$ cat src/rtl/demux_1x2_8bits_mem.sv
// 1-to-2 byte demultiplexer: alternates accepted bytes between two
// first-word-fall-through lane FIFOs, stalling on a full target lane.
module demux_1x2_8bits_mem #(
  parameter int DATA_WIDTH = 8,
  parameter int DEPTH      = 4
) (
  input  logic                  clk,
  input  logic                  reset_L,
  input  logic [DATA_WIDTH-1:0] data_in,
  input  logic                  valid_in,
  output logic                  ready_out,
  output logic [DATA_WIDTH-1:0] data_out0,
  output logic                  valid_out0,
  input  logic                  pop0,
  output logic [DATA_WIDTH-1:0] data_out1,
  output logic                  valid_out1,
  input  logic                  pop1,
  output logic                  full0,
  output logic                  full1
);

  localparam int PW = $clog2(DEPTH);
  localparam int CW = PW + 1;

  logic                  sel;
  logic [PW-1:0]         wr_ptr [2];
  logic [PW-1:0]         rd_ptr [2];
  logic [CW-1:0]         count  [2];
  logic [DATA_WIDTH-1:0] mem    [2][DEPTH];

  logic [1:0] full;
  logic [1:0] empty;
  logic [1:0] push;
  logic [1:0] pop_fire;
  logic       accept;

  // ready_out depends only on registered state, so pops free space one cycle later
  always_comb begin
    full     = '0;
    empty    = '0;
    for (int i = 0; i < 2; i++) begin
      full[i]  = (count[i] == CW'(DEPTH));
      empty[i] = (count[i] == '0);
    end
    ready_out = ~full[sel];
    accept    = valid_in & ready_out;
    push[0]   = accept & ~sel;
    push[1]   = accept & sel;
    pop_fire  = {pop1, pop0} & ~empty;
  end

  always_ff @(posedge clk or negedge reset_L) begin
    if (!reset_L) begin
      sel <= 1'b0;
      for (int i = 0; i < 2; i++) begin
        wr_ptr[i] <= '0;
        rd_ptr[i] <= '0;
        count[i]  <= '0;
      end
    end else begin
      if (accept)
        sel <= ~sel;
      for (int i = 0; i < 2; i++) begin
        if (push[i])
          wr_ptr[i] <= wr_ptr[i] + PW'(1);
        if (pop_fire[i])
          rd_ptr[i] <= rd_ptr[i] + PW'(1);
        if (push[i] && !pop_fire[i])
          count[i] <= count[i] + CW'(1);
        else if (!push[i] && pop_fire[i])
          count[i] <= count[i] - CW'(1);
      end
    end
  end

  // Storage is never cleared; emptiness is tracked by the counters alone
  always_ff @(posedge clk) begin
    for (int i = 0; i < 2; i++) begin
      if (push[i])
        mem[i][wr_ptr[i]] <= data_in;
    end
  end

  assign valid_out0 = ~empty[0];
  assign valid_out1 = ~empty[1];
  assign data_out0  = empty[0] ? '0 : mem[0][rd_ptr[0]];
  assign data_out1  = empty[1] ? '0 : mem[1][rd_ptr[1]];
  assign full0      = full[0];
  assign full1      = full[1];

endmodule
$ cat config.mk
export PLATFORM = asap7
export DESIGN_NAME = demux_1x2_8bits_mem
export DESIGN_NICKNAME = d
export VERILOG_FILES = /design/src/rtl/demux_1x2_8bits_mem.sv
export SDC_FILE = /design/constraint.sdc
export NUM_CORES = 1
export LEC_CHECK = 0
export ABC_AREA = 1
export BUFFER_PORTS_ARGS = -buffer_cell BUFx2_ASAP7_75t_R
export CELL_PAD_IN_SITES_DETAIL_PLACEMENT = 1
export CELL_PAD_IN_SITES_GLOBAL_PLACEMENT = 1
export CORE_MARGIN = 1
export CORE_UTILIZATION = 52
export CORNER = TC
export DETAILED_ROUTE_END_ITERATION = 6
export PLACE_DENSITY_LB_ADDON = 0.1
export REMOVE_ABC_BUFFERS = 1
export SLEW_MARGIN = 5
export SYNTH_ARGS = -nofsm -noshare
export SYNTH_HDL_FRONTEND = slang
export SYNTH_SLANG_ARGS = --single-unit
$ cat constraint.sdc
# times in ps, capacitances in fF
create_clock -name clk -period 745 [get_ports clk]
set_clock_uncertainty 20 [all_clocks]
set_input_delay 111.75 -clock clk [delete_from_list [all_inputs] [get_ports clk]]
set_output_delay 111.75 -clock clk [all_outputs]
set_load 1 [all_outputs]
-- Word level (Yosys, flattened, before mapping)
Memories as Yosys holds them, arrays and structs flattened.
Index checks and enable logic that the tools add are counted.
- word-level logic and storage cells: 78
- bits in registers: 15
- input port bits: 13
- memory bits (writable): 64
- memories kept: 1
- bitwise operators: 13
- add/subtract/negate cells: 8
- multiplexer cells: 25
- reduce and logical (&&, ||, !) cells: 15
- eq/ne operators: 2
- magnitude comparators: 7
- memory list (memory ; words ; bits a word ; read ports ; clocked after Yosys merged registers in ; wr ports ; RTL line ; source):
    mem ; 2 ; 32 ; 2 ; 0 ; 1 ; 29 ; logic [DATA_WIDTH-1:0] mem [2][DEPTH];
- operator list (cell ; number):
    $mux 32 ; 4
    $mux 8 ; 8
    $bmux 8 s2 ; 2
    $demux 8 s2 ; 2
    $reduce_or 32->1 ; 1
    $ge 3x3->1 const B ; 4
    $mux 3 ; 4
    $not 2->3 ; 4
    $add 2x1->2 const B ; 4
    $add 3x1->3 const B ; 2
    $eq 3x3->1 const B ; 2
    $logic_and 1x1->1 ; 6
    $logic_not 3->1 ; 2
    $lt 3x1->1 const B ; 2
    $sub 3x1->3 const B ; 2
    $mux 1 ; 5
    $logic_not 1->1 ; 4
    $not 1->1 ; 4
    $reduce_bool 2->1 ; 2
    $and 1x1->1 ; 3
    $and 2x2->2 ; 1
    $lt 1x2->1 const B ; 1
    $not 2->2 ; 1

-- Depth between registers and ports, before layout
Gate-level depths: netlist (run 1).
- depth in word-level cells: 10
- depth in mapped cells: 8

-- Worst setup path before layout (run 1)
OpenSTA, ideal clock, no wires.
- path type: flip-flop to output port
- from: register rd_ptr[1] (netlist name)
- to: output data_out1[6]
- data arrival time: 204.5 ps
- slack: 408.8 ps
- data required time: 613.2 ps
- cell stages (with the launch flop): 6
- path through: DFFASRHQNx1 INVx1 BUFx2 AO21x1 AO21x1 AOI21x1
- cells in the longest elaborated chain, start to end: 5
- RTL lines (what ; RTL line ; source):
    from (decl) ; 27 ; logic [PW-1:0] rd_ptr [2];
    from (signal, indexed assignment) ; 67 ; rd_ptr[i] <= rd_ptr[i] + PW'(1);
    $not 2->3 (not written as such) ; 87 ; assign data_out1 = empty[1] ? '0 : mem[1][rd_ptr[1]];
    $bmux 8 s2 ; 87 ;
    $mux 8 (not written as such) (2 in a row) ; 87 ;
    $mux 8 ; 87 ;
    to (decl) ; 15 ; output logic [DATA_WIDTH-1:0] data_out1,
Every way passes these cells. The select of a mux whose other input is x is not followed.

-- Worst setup path in the final report (run 1)
- from: register rd_ptr[1] (netlist name)
- to: output data_out1[1]
Same word-level chain as after synthesis.

==> results of run 1 <==
power by group:
group,internal [mW],switching (mW)
Clock,0.0440,0.0528
Combinational,0.147,0.157
Sequential,0.243,0.0664
Total,0.434,0.277
cell type report:
| type | count | area (sq um) |
|---|---|---|
| Clock buffer | 11 | 1.53 |
| Tie cell | 15 | 0.656 |
| Multi-Input combinational cell | 278 | 28.6 |
| Inverter | 25 | 1.09 |
| Fill cell | 767 | 44.8 |
| Timing Repair Buffer | 33 | 2.41 |
| Sequential cell | 79 | 24.3 |
| Clock inverter | 5 | 1.22 |
| Tap cell | 76 | 2.22 |
stage by stage:
stage	cells	power (mW)	setup WS [ps]
finish	522	0.710	237
global route	522	0.742	209
CTS	522	0.717	229
detailed placement	506	0.625	316
global placement	506	0.618	319
floorplan	397	0.554	381
logic make-up (layout without fill, tap and decap cells):
kind of cell           Yosys count  count (layout)  share of synthesized area
AO/OA/AOI/OAI                  157             157                      0.288
AND/OR/NAND/NOR                111             111                      0.186
flip-flops                      79              79                      0.427
buffers and inverters           51              74                     0.0699
XOR/XNOR                        10              10                     0.0281
other                            1              15                   0.000768
metal layers:
metal	GRT usage	wire length, um	up-vias
M6	0	0	0
M5	0.0309	29	0
M3	0.169	487	106
M7	0	0	-
M4	0.0225	57	29
M2	0.182	379	1870
M1	-	-	1392
final timing paths:
check / slack [ps] / start / end / cells after the start
min in group clk: 30 / mem[0][40]$_DFFE_PP_ / mem[0][40]$_DFFE_PP_ / 1
worst max-delay path: 237 / rd_ptr[1]$_DFFE_PN0P_ / data_out1[1] / 5
worst min-delay path: 18 / reset_L / count[3]$_DFFE_PN0P_ / 1
worst max register to register: 373 / count[3]$_DFFE_PN0P_ / mem[0][15]$_DFFE_PP_ / 6
worst min register to register: 30 / mem[0][40]$_DFFE_PP_ / mem[0][40]$_DFFE_PP_ / 1
max in group asynchronous: 657 / reset_L / count[2]$_DFFE_PN0P_ / 1
cells in the mapped netlist, drive strengths merged:
cell and count:
OAI21 72, TIEHI 1, INV 25, BUF 26
NOR2 20, DFFHQN 64, XOR2 10, NAND2 81
NAND3 4, AND3 4, AOI21 20, AND2 2
AO21 65, DFFASRHQN 15
critical path, cell delays in order (launching register included):
cell and delay (ps):
DFFASRHQNx1 116, INVx1 82, AO21x1 41, AO21x1 25, AOI21x1 15, BUFx2 26
registers in the layout (all words and copies together) (netlist names):
register	count
wr_ptr	4
mem	64
count	6
sel	1
rd_ptr	4
==> flow_summary.toml, run 1 <==
[clock_tree]
post_cts_resized = 0
cts_inserted_buffers = 9
cts.hold.buffers_added = 0
cts_max_level = 3
ctsRootBufferMaster = "BUFx2"
cts_setup_buffers = 0
clk_pin_slew_worst_paths_ps = 47
insertion_delay_ps = 69
cts_buffer_depth = 2
tritoncts = "built"
cts.sinks = 79

[power]
power_density_mw_per_mm2 = 11400
vdd_ir_drop_max_v = 0.00516
p_leak_nw = 45.7

[timing]
timing.fmax_mhz = 1970
rsz0062_at_grt = "no"
final.setup.tns_ps = 0
finalHoldViolCount = 0
tightest_slew_ps = 182
maxSlewHeadroom = 0.430
finalSetupViolCount = 0
hold_slack_ps = 18.1
fin_crit_ps = 508
fin_crit_sh = 0.682
drv_slew = 0

[route]
dr.pass1.iters = 2
drt_iter0_markers = 86
routed_wirelength_um = 953
detail_route.vias_per_cell = 6.51
antenna_left = 0
wire_per_inst_um = 1.83
drc_errors = 0
num_vias = 3397

[floorplanning]
num_rows = 38
ios = 34
start_util = 0.533
die_width_um = 12.5
die_area_sq_um = 155
core_sq_um = 107
die_y_um = 12.5

[logic_synthesis]
synth_area_leaders = "DFFHQNx1 (33%), OAI21x1 (15%), NAND2x1 (12%)"
synth_area_per_cell_sq_um = 0.139
yosys.area.top_type = "DFFHQNx1"
synth_cells = 409
yosysSeqAreaShare = 0.427
yosysWarnings = 1
synth.top_cell.area_share = 0.328
ys_ff_latch = 79
yosysUniqueCellTypes = 19
syn_area_sq_um = 57.0

[placed_design]
dp_hpwl_um = 700
io_buffers = 33
placed_cell_area_sq_um = 59.3
globalplace.congestion = 0.509

[critical_path]
end_kind = "output port"
cp.arrival_ps = 376
critPathKind = "reg2out"
crit_required_ps = 613
critPathLaunchType = "flip-flop"
cp_max_fo = 17

[job]
max_cap_violations = 0

[finish]
num-nets-final = 454
fin_util = 0.581
layout_common_cells = "NAND2x1 (77), OAI21x1 (72), AO21x1 (65)"
layout_commonest_cell = "NAND2x1"
num_antenna_cells = 0
area_growth_pct = 8.96
drive_above_1_share = 0.159
final_area_sq_um = 62.1

[outcome]
outcome = "complete, no violations"

[hold_path]
hp-class = "in2async"

[global_route]
grt_max_degree = 18
track_usage = 0.0828
grt_pass1_wl_um = 1600
grt_pass1_vias = 3461
grt_overflow_total = 0
Power figures use the tool's default switching activity.
==> run 2, diff against run 1 <==
--- a/config.mk
+++ b/config.mk
@@ -5,12 +5,12 @@
 export SDC_FILE = /design/constraint.sdc
 export NUM_CORES = 1
 export LEC_CHECK = 0
-export ABC_AREA = 1
+export ABC_AREA = 0
 export BUFFER_PORTS_ARGS = -buffer_cell BUFx2_ASAP7_75t_R
 export CELL_PAD_IN_SITES_DETAIL_PLACEMENT = 1
 export CELL_PAD_IN_SITES_GLOBAL_PLACEMENT = 1
 export CORE_MARGIN = 1
-export CORE_UTILIZATION = 52
+export CORE_UTILIZATION = 43
 export CORNER = TC
 export DETAILED_ROUTE_END_ITERATION = 6
 export PLACE_DENSITY_LB_ADDON = 0.1
==> constraint.sdc (replaced) <==
# times in ps, capacitances in fF
create_clock -name clk -period 460 [get_ports clk]
set_clock_uncertainty 20 [all_clocks]
set_input_delay 69 -clock clk [delete_from_list [all_inputs] [get_ports clk]]
set_output_delay 69 -clock clk [all_outputs]
set_load 1 [all_outputs]
==> run 2 against run 1 <==
Utilization decreased by 9.3 points. Combinational power increased by 77%. Final cell count increased by 9.6%. Critical endpoint is now data_out0[6].
==> flow_summary.toml, run 2 <==
[outcome]
outcome = "complete, no violations"

[placed_design]
io_buffers = 33
globalplace.congestion = 0.504
dp_hpwl_um = 786

[critical_path]
crit_required_ps = 371
critPathLaunch = "rd_ptr[2]$_DFFE_PN0P_"
end_kind = "output port"
r2r_cells = 4
timing.rr.start = "sel$_DFFE_PN0P_"
cp.arrival_ps = 312
critPathKind = "reg2out"
critPathLaunchType = "flip-flop"
cp_max_fo = 18
ff2ff_setup_slack_ps = 123
r2r_end = "wr_ptr[1]$_DFFE_PN0P_"

[finish]
drive_above_1_share = 0.342
fillCellCount = 894
area_growth_pct = 10.8
num-nets-final = 496
layout_commonest_cell = "DFFHQNx1"
num_antenna_cells = 0
layout_common_cells = "DFFHQNx1 (64), INVx1 (60), AND3x1 (53)"
largest_reg_flops = 64
fin_util = 0.487

[floorplanning]
die_area_sq_um = 183
ios = 34
start_util = 0.440
die_y_um = 13.5
num_rows = 42
core_sq_um = 130
die_width_um = 13.5

[power]
p_leak_nw = 50.4
vdd_ir_drop_max_v = 0.00438
total_power_mw = 1.17
power_density_mw_per_mm2 = 18500

[clock_tree]
cts_inserted_buffers = 9
cts.sinks = 79
clk_pin_slew_worst_paths_ps = 26
cts_max_level = 3
cts_buffer_depth = 2
insertion_delay_ps = 64
tritoncts = "built"
ctsRootBufferMaster = "BUFx4"

[route]
wire_per_inst_um = 1.97
routed_wirelength_um = 1120
detail_route.vias_per_cell = 6.75
dr.pass1.iters = 4
drc_errors = 0
num_vias = 3863
drt_iter0_markers = 77
antenna_left = 0

[logic_synthesis]
yosysSeqAreaShare = 0.426
synth.top_cell.area_share = 0.327
synth_cells = 445
async_flop_share = 0.190
synthAdderAreaFrac = 0
yosys.area.top_type = "DFFHQNx1"
synthFlopType = "DFFHQNx1"
synth-compound-area-share = 0.248
yosysWarnings = 1
yosys-top-cells-count = "DFFHQNx1 (64), INVx1 (60), AND3x1 (53)"
synth_area_per_cell_sq_um = 0.128
synth.most_common_cell = "DFFHQNx1"
synth_comb_area_leader = "compound AO/OA/AOI/OAI gates"
synth_area_leaders = "DFFHQNx1 (33%), DFFASRHQNx1 (10%), AND3x1 (8.1%)"
synth_xor_area_frac = 0.0197
syn_area_sq_um = 57.1
ys_ff_latch = 79
synth_simple_gate_area_share = 0.216
yosysUniqueCellTypes = 29

[timing]
hold_slack_ps = 1.32
rsz0062_at_grt = "no"
fin_crit_ps = 401
tightest_slew_ps = 173
finalSetupViolCount = 0
timing.fmax_mhz = 2500
finalHoldViolCount = 0
final.setup.tns_ps = 0
drv_slew = 0
maxSlewHeadroom = 0.460
fin_crit_sh = 0.871

[hold_path]
hp-class = "in2async"

[global_route]
grt_overflow_total = 0
grt_max_degree = 41
grt_pass1_wl_um = 1790
track_usage = 0.0789
grt_pass1_vias = 3691

[job]
max_cap_violations = 0
[run 2: changes by cell type after synthesis, moves of 17 or more]
cell	change
OAI21x1	-70
AND3x1	+49
OA211x2	+37
INVx1	+35
OA21x2	+34
NAND2x1	-26
AO21x1	-23
AOI21x1	-17
[run 2: metal layers]
metal  up-vias  GRT usage  wire, um
M6           0          0         0
M5           0     0.0279        34
M1        1548          -         -
M2        2177      0.173       475
M4          35     0.0212        47
M7           -          0         0
M3         103      0.162       566
[run 2: worst max path at each step]
stage | end | slack [ps] | cells past startpoint
global placement | mem[0][35]$_DFFE_PP_ | 129 | 4
CTS | data_out0[6] | 58 | 4
detailed placement | mem[0][37]$_DFFE_PP_ | 123 | 4
floorplan | data_out0[0] | 125 | 4
global route | data_out0[1] | 46 | 6
finish | data_out0[6] | 59 | 6
[run 2: logic make-up after synthesis]
family / after synthesis
AO/OA/AOI/OAI: 136
AND/OR/NAND/NOR: 136
flip-flops: 79
buffers and inverters: 86
other: 1
XOR/XNOR: 7
[run 2: critical path: stages (launching register included)]
cell         delay [ps]
DFFASRHQNx1          59
BUFx3                37
INVx2                50
NAND2x1              14
OA211x2              37
OA21x2               25
BUFx2                20
[run 2: metrics by stage]
step / setup slack (ps) / instance area (sq um) / cells
6_report: 59.4 / 63.3 / 572
5_1_grt: 46.4 / 63.3 / 572
4_1_cts: 58.2 / 63.3 / 572
3_5_place_dp: 123 / 60.5 / 555
3_3_place_gp: 129 / 60.5 / 555
2_1_floorplan: 125 / 55.4 / 435
[run 2: final cells by class]
type / instances / area (sq um) / share of cell area
multi-input cells: 279 / 27.6 / 0.437
flip-flops and latches: 79 / 24.3 / 0.385
repair buffers: 37 / 2.74 / 0.0433
inverters: 62 / 2.74 / 0.0433
clock buffers: 15 / 2.62 / 0.0415
well taps: 84 / 2.45 / 0.0387
tie cells: 15 / 0.656 / 0.0104
clock inverters: 1 / 0.0729 / 0.00115
[run 2: report_power, final]
part	leakage (nW)	switching, mW	internal, mW	total, mW
logic	29.4	0.255	0.284	0.539
clock network	3.81	0.0736	0.116	0.189
registers	17.2	0.0710	0.370	0.441
total	50.4	0.399	0.770	1.17
[run 2: timing repair]
item,in CTS,in global routing
resized for setup,0,0
hold buffers,1,0
hold endpoints to repair,15,0
setup buffers,0,0
==> run 3, diff against run 2 <==
--- a/config.mk
+++ b/config.mk
@@ -14,6 +14,7 @@
 export CORNER = TC
 export DETAILED_ROUTE_END_ITERATION = 6
 export PLACE_DENSITY_LB_ADDON = 0.1
+export RECOVER_POWER = 50
 export REMOVE_ABC_BUFFERS = 1
 export SLEW_MARGIN = 5
 export SYNTH_ARGS = -nofsm -noshare
==> run 3 against run 2 <==
Utilization is 0.090 points lower. Wire length is 0.18% lower. Sequential power hardly changed. Die area stayed put. First-iteration DRC count stayed put. Power is 0.13% lower. Flip-flop and latch count stayed put. Combinational power hardly changed. Global-route usage stayed put. Clock power hardly changed. Count of clock-buffer cells in the layout stayed put. Via count hardly changed. Critical path type unchanged. Critical endpoint unchanged. Largest cell class unchanged.
==> flow_summary.toml, run 3 (synthesized netlist as in run 2, its figures left out) <==
[finish]
num-nets-final = 496
layout_common_cells = "DFFHQNx1 (64), INVx1 (60), AND3x1 (53), NAND2x1 (53), AO21x1 (42)"
layout_commonest_cell = "DFFHQNx1"
fin_util = 0.487
drive_above_1_share = 0.338
largest_reg_flops = 64
area_growth_pct = 10.6
num_antenna_cells = 0

[clock_tree]
cts.sinks = 79
cts_max_level = 3
tritoncts = "built"
cts_buffer_depth = 2
ctsRootBufferMaster = "BUFx4"
clk_pin_slew_worst_paths_ps = 26
cts_inserted_buffers = 9
post_cts_resized = 0
insertion_delay_ps = 64
cts_setup_buffers = 0

[floorplanning]
die_area_sq_um = 183
ios = 34
die_y_um = 13.5
core_sq_um = 130
num_rows = 42
die_width_um = 13.5
start_util = 0.440

[timing]
rsz0062_at_grt = "no"
tightest_slew_ps = 173
hold_slack_ps = 0.958
timing.fmax_mhz = 2500
fin_crit_ps = 399
maxSlewHeadroom = 0.460
fin_crit_sh = 0.868
worst_slack_ps = 60.6
finalHoldViolCount = 0
drv_slew = 0
finalSetupViolCount = 0
final.setup.tns_ps = 0

[power]
seq_power_share = 0.377
clkPwrFrac = 0.162
power_density_mw_per_mm2 = 18500
vdd_ir_drop_max_v = 0.00438
total_power_mw = 1.17
swShare = 0.341
p_leak_nw = 50.3
switchingPower_uw = 398
power.internal_uw = 770
comb_power_share = 0.460

[hold_path]
hp-class = "in2async"

[critical_path]
cpLargestDelayFamily = "buffers and inverters"
critPathKind = "reg2out"
r2r_cells = 4
cp.arrival_ps = 310
timing.rr.start = "sel$_DFFE_PN0P_"
critPathLaunchType = "flip-flop"
cpPeakStageDelay_ps = 59
crit_buf_inv = 3
critical_path.cell_chain = "BUFx3, INVx2, NAND2x1, OA211x2, OA21x2, BUFx2"
r2r_end = "wr_ptr[1]$_DFFE_PN0P_"
cp_max_fo = 18
cpMaxStageDelayCell = "DFFASRHQNx1"
crit_required_ps = 371
ff2ff_setup_slack_ps = 123
end_kind = "output port"

[global_route]
track_usage = 0.0789
grt_max_degree = 41
grt_pass1_vias = 3691
grt_pass1_wl_um = 1790
grt_overflow_total = 0

[placed_design]
dp_slack_ps = 123
globalplace.congestion = 0.504
io_buffers = 33
dp_hpwl_um = 786

[route]
wire_per_inst_um = 1.96
drc_errors = 0
antenna_left = 0
dr.pass1.iters = 4
num_vias = 3862
drt_iter0_markers = 77
routed_wirelength_um = 1120
detail_route.vias_per_cell = 6.75

[job]
max_cap_violations = 0

[outcome]
outcome = "complete, no violations"
## run 3: cell type report
class                           count  area (sq um)
Fill cell                         894          66.7
Multi-Input combinational cell    279          27.5
Sequential cell                    79          24.3
Timing Repair Buffer               37          2.74
Inverter                           62          2.74
Clock buffer                       15          2.62
Tap cell                           84          2.45
Tie cell                           15         0.656
Clock inverter                      1        0.0729
## run 3: metal layers
layer  routed length [um]  track usage  up-vias
M7                      0            0        -
M6                      0            0        0
M5                     34       0.0279        0
M4                     49       0.0212       35
M3                    565        0.162      122
M2                    473        0.173     2157
M1                      -            -     1548
## run 3: power by group through the flow
stage          combinational, mW  clock, mW  sequential [mW]
6_report                   0.538      0.190            0.441
5_1_grt                    0.569      0.197            0.448
4_1_cts                    0.545      0.191            0.442
3_5_place_dp               0.542          0            0.450
3_3_place_gp               0.536          0            0.450
2_1_floorplan              0.415          0            0.465
## run 3: metrics by stage
| step | instance area, sq um | cells |
|---|---|---|
| 3_3_place_gp | 60.5 | 555 |
| 4_1_cts | 63.3 | 572 |
| 5_1_grt | 63.2 | 572 |
| 2_1_floorplan | 55.4 | 435 |
| 3_5_place_dp | 60.5 | 555 |
| 6_report | 63.2 | 572 |
## run 3: worst max-delay path by stage
stage	end	cells past startpoint	startpoint
after floorplan	data_out0[0]	4	rd_ptr[2]$_DFFE_PN0P_
after global placement	mem[0][35]$_DFFE_PP_	4	sel$_DFFE_PN0P_
after detailed placement	mem[0][37]$_DFFE_PP_	4	sel$_DFFE_PN0P_
after CTS	data_out0[6]	4	count[3]$_DFFE_PN0P_
after global routing	data_out0[1]	6	rd_ptr[2]$_DFFE_PN0P_
final	data_out0[6]	6	rd_ptr[2]$_DFFE_PN0P_
## run 3: repair_timing
item | in CTS | in global routing
hold buffers | 1 | 0
hold endpoints to repair | 15 | 0
setup endpoints to repair | 0 | 0
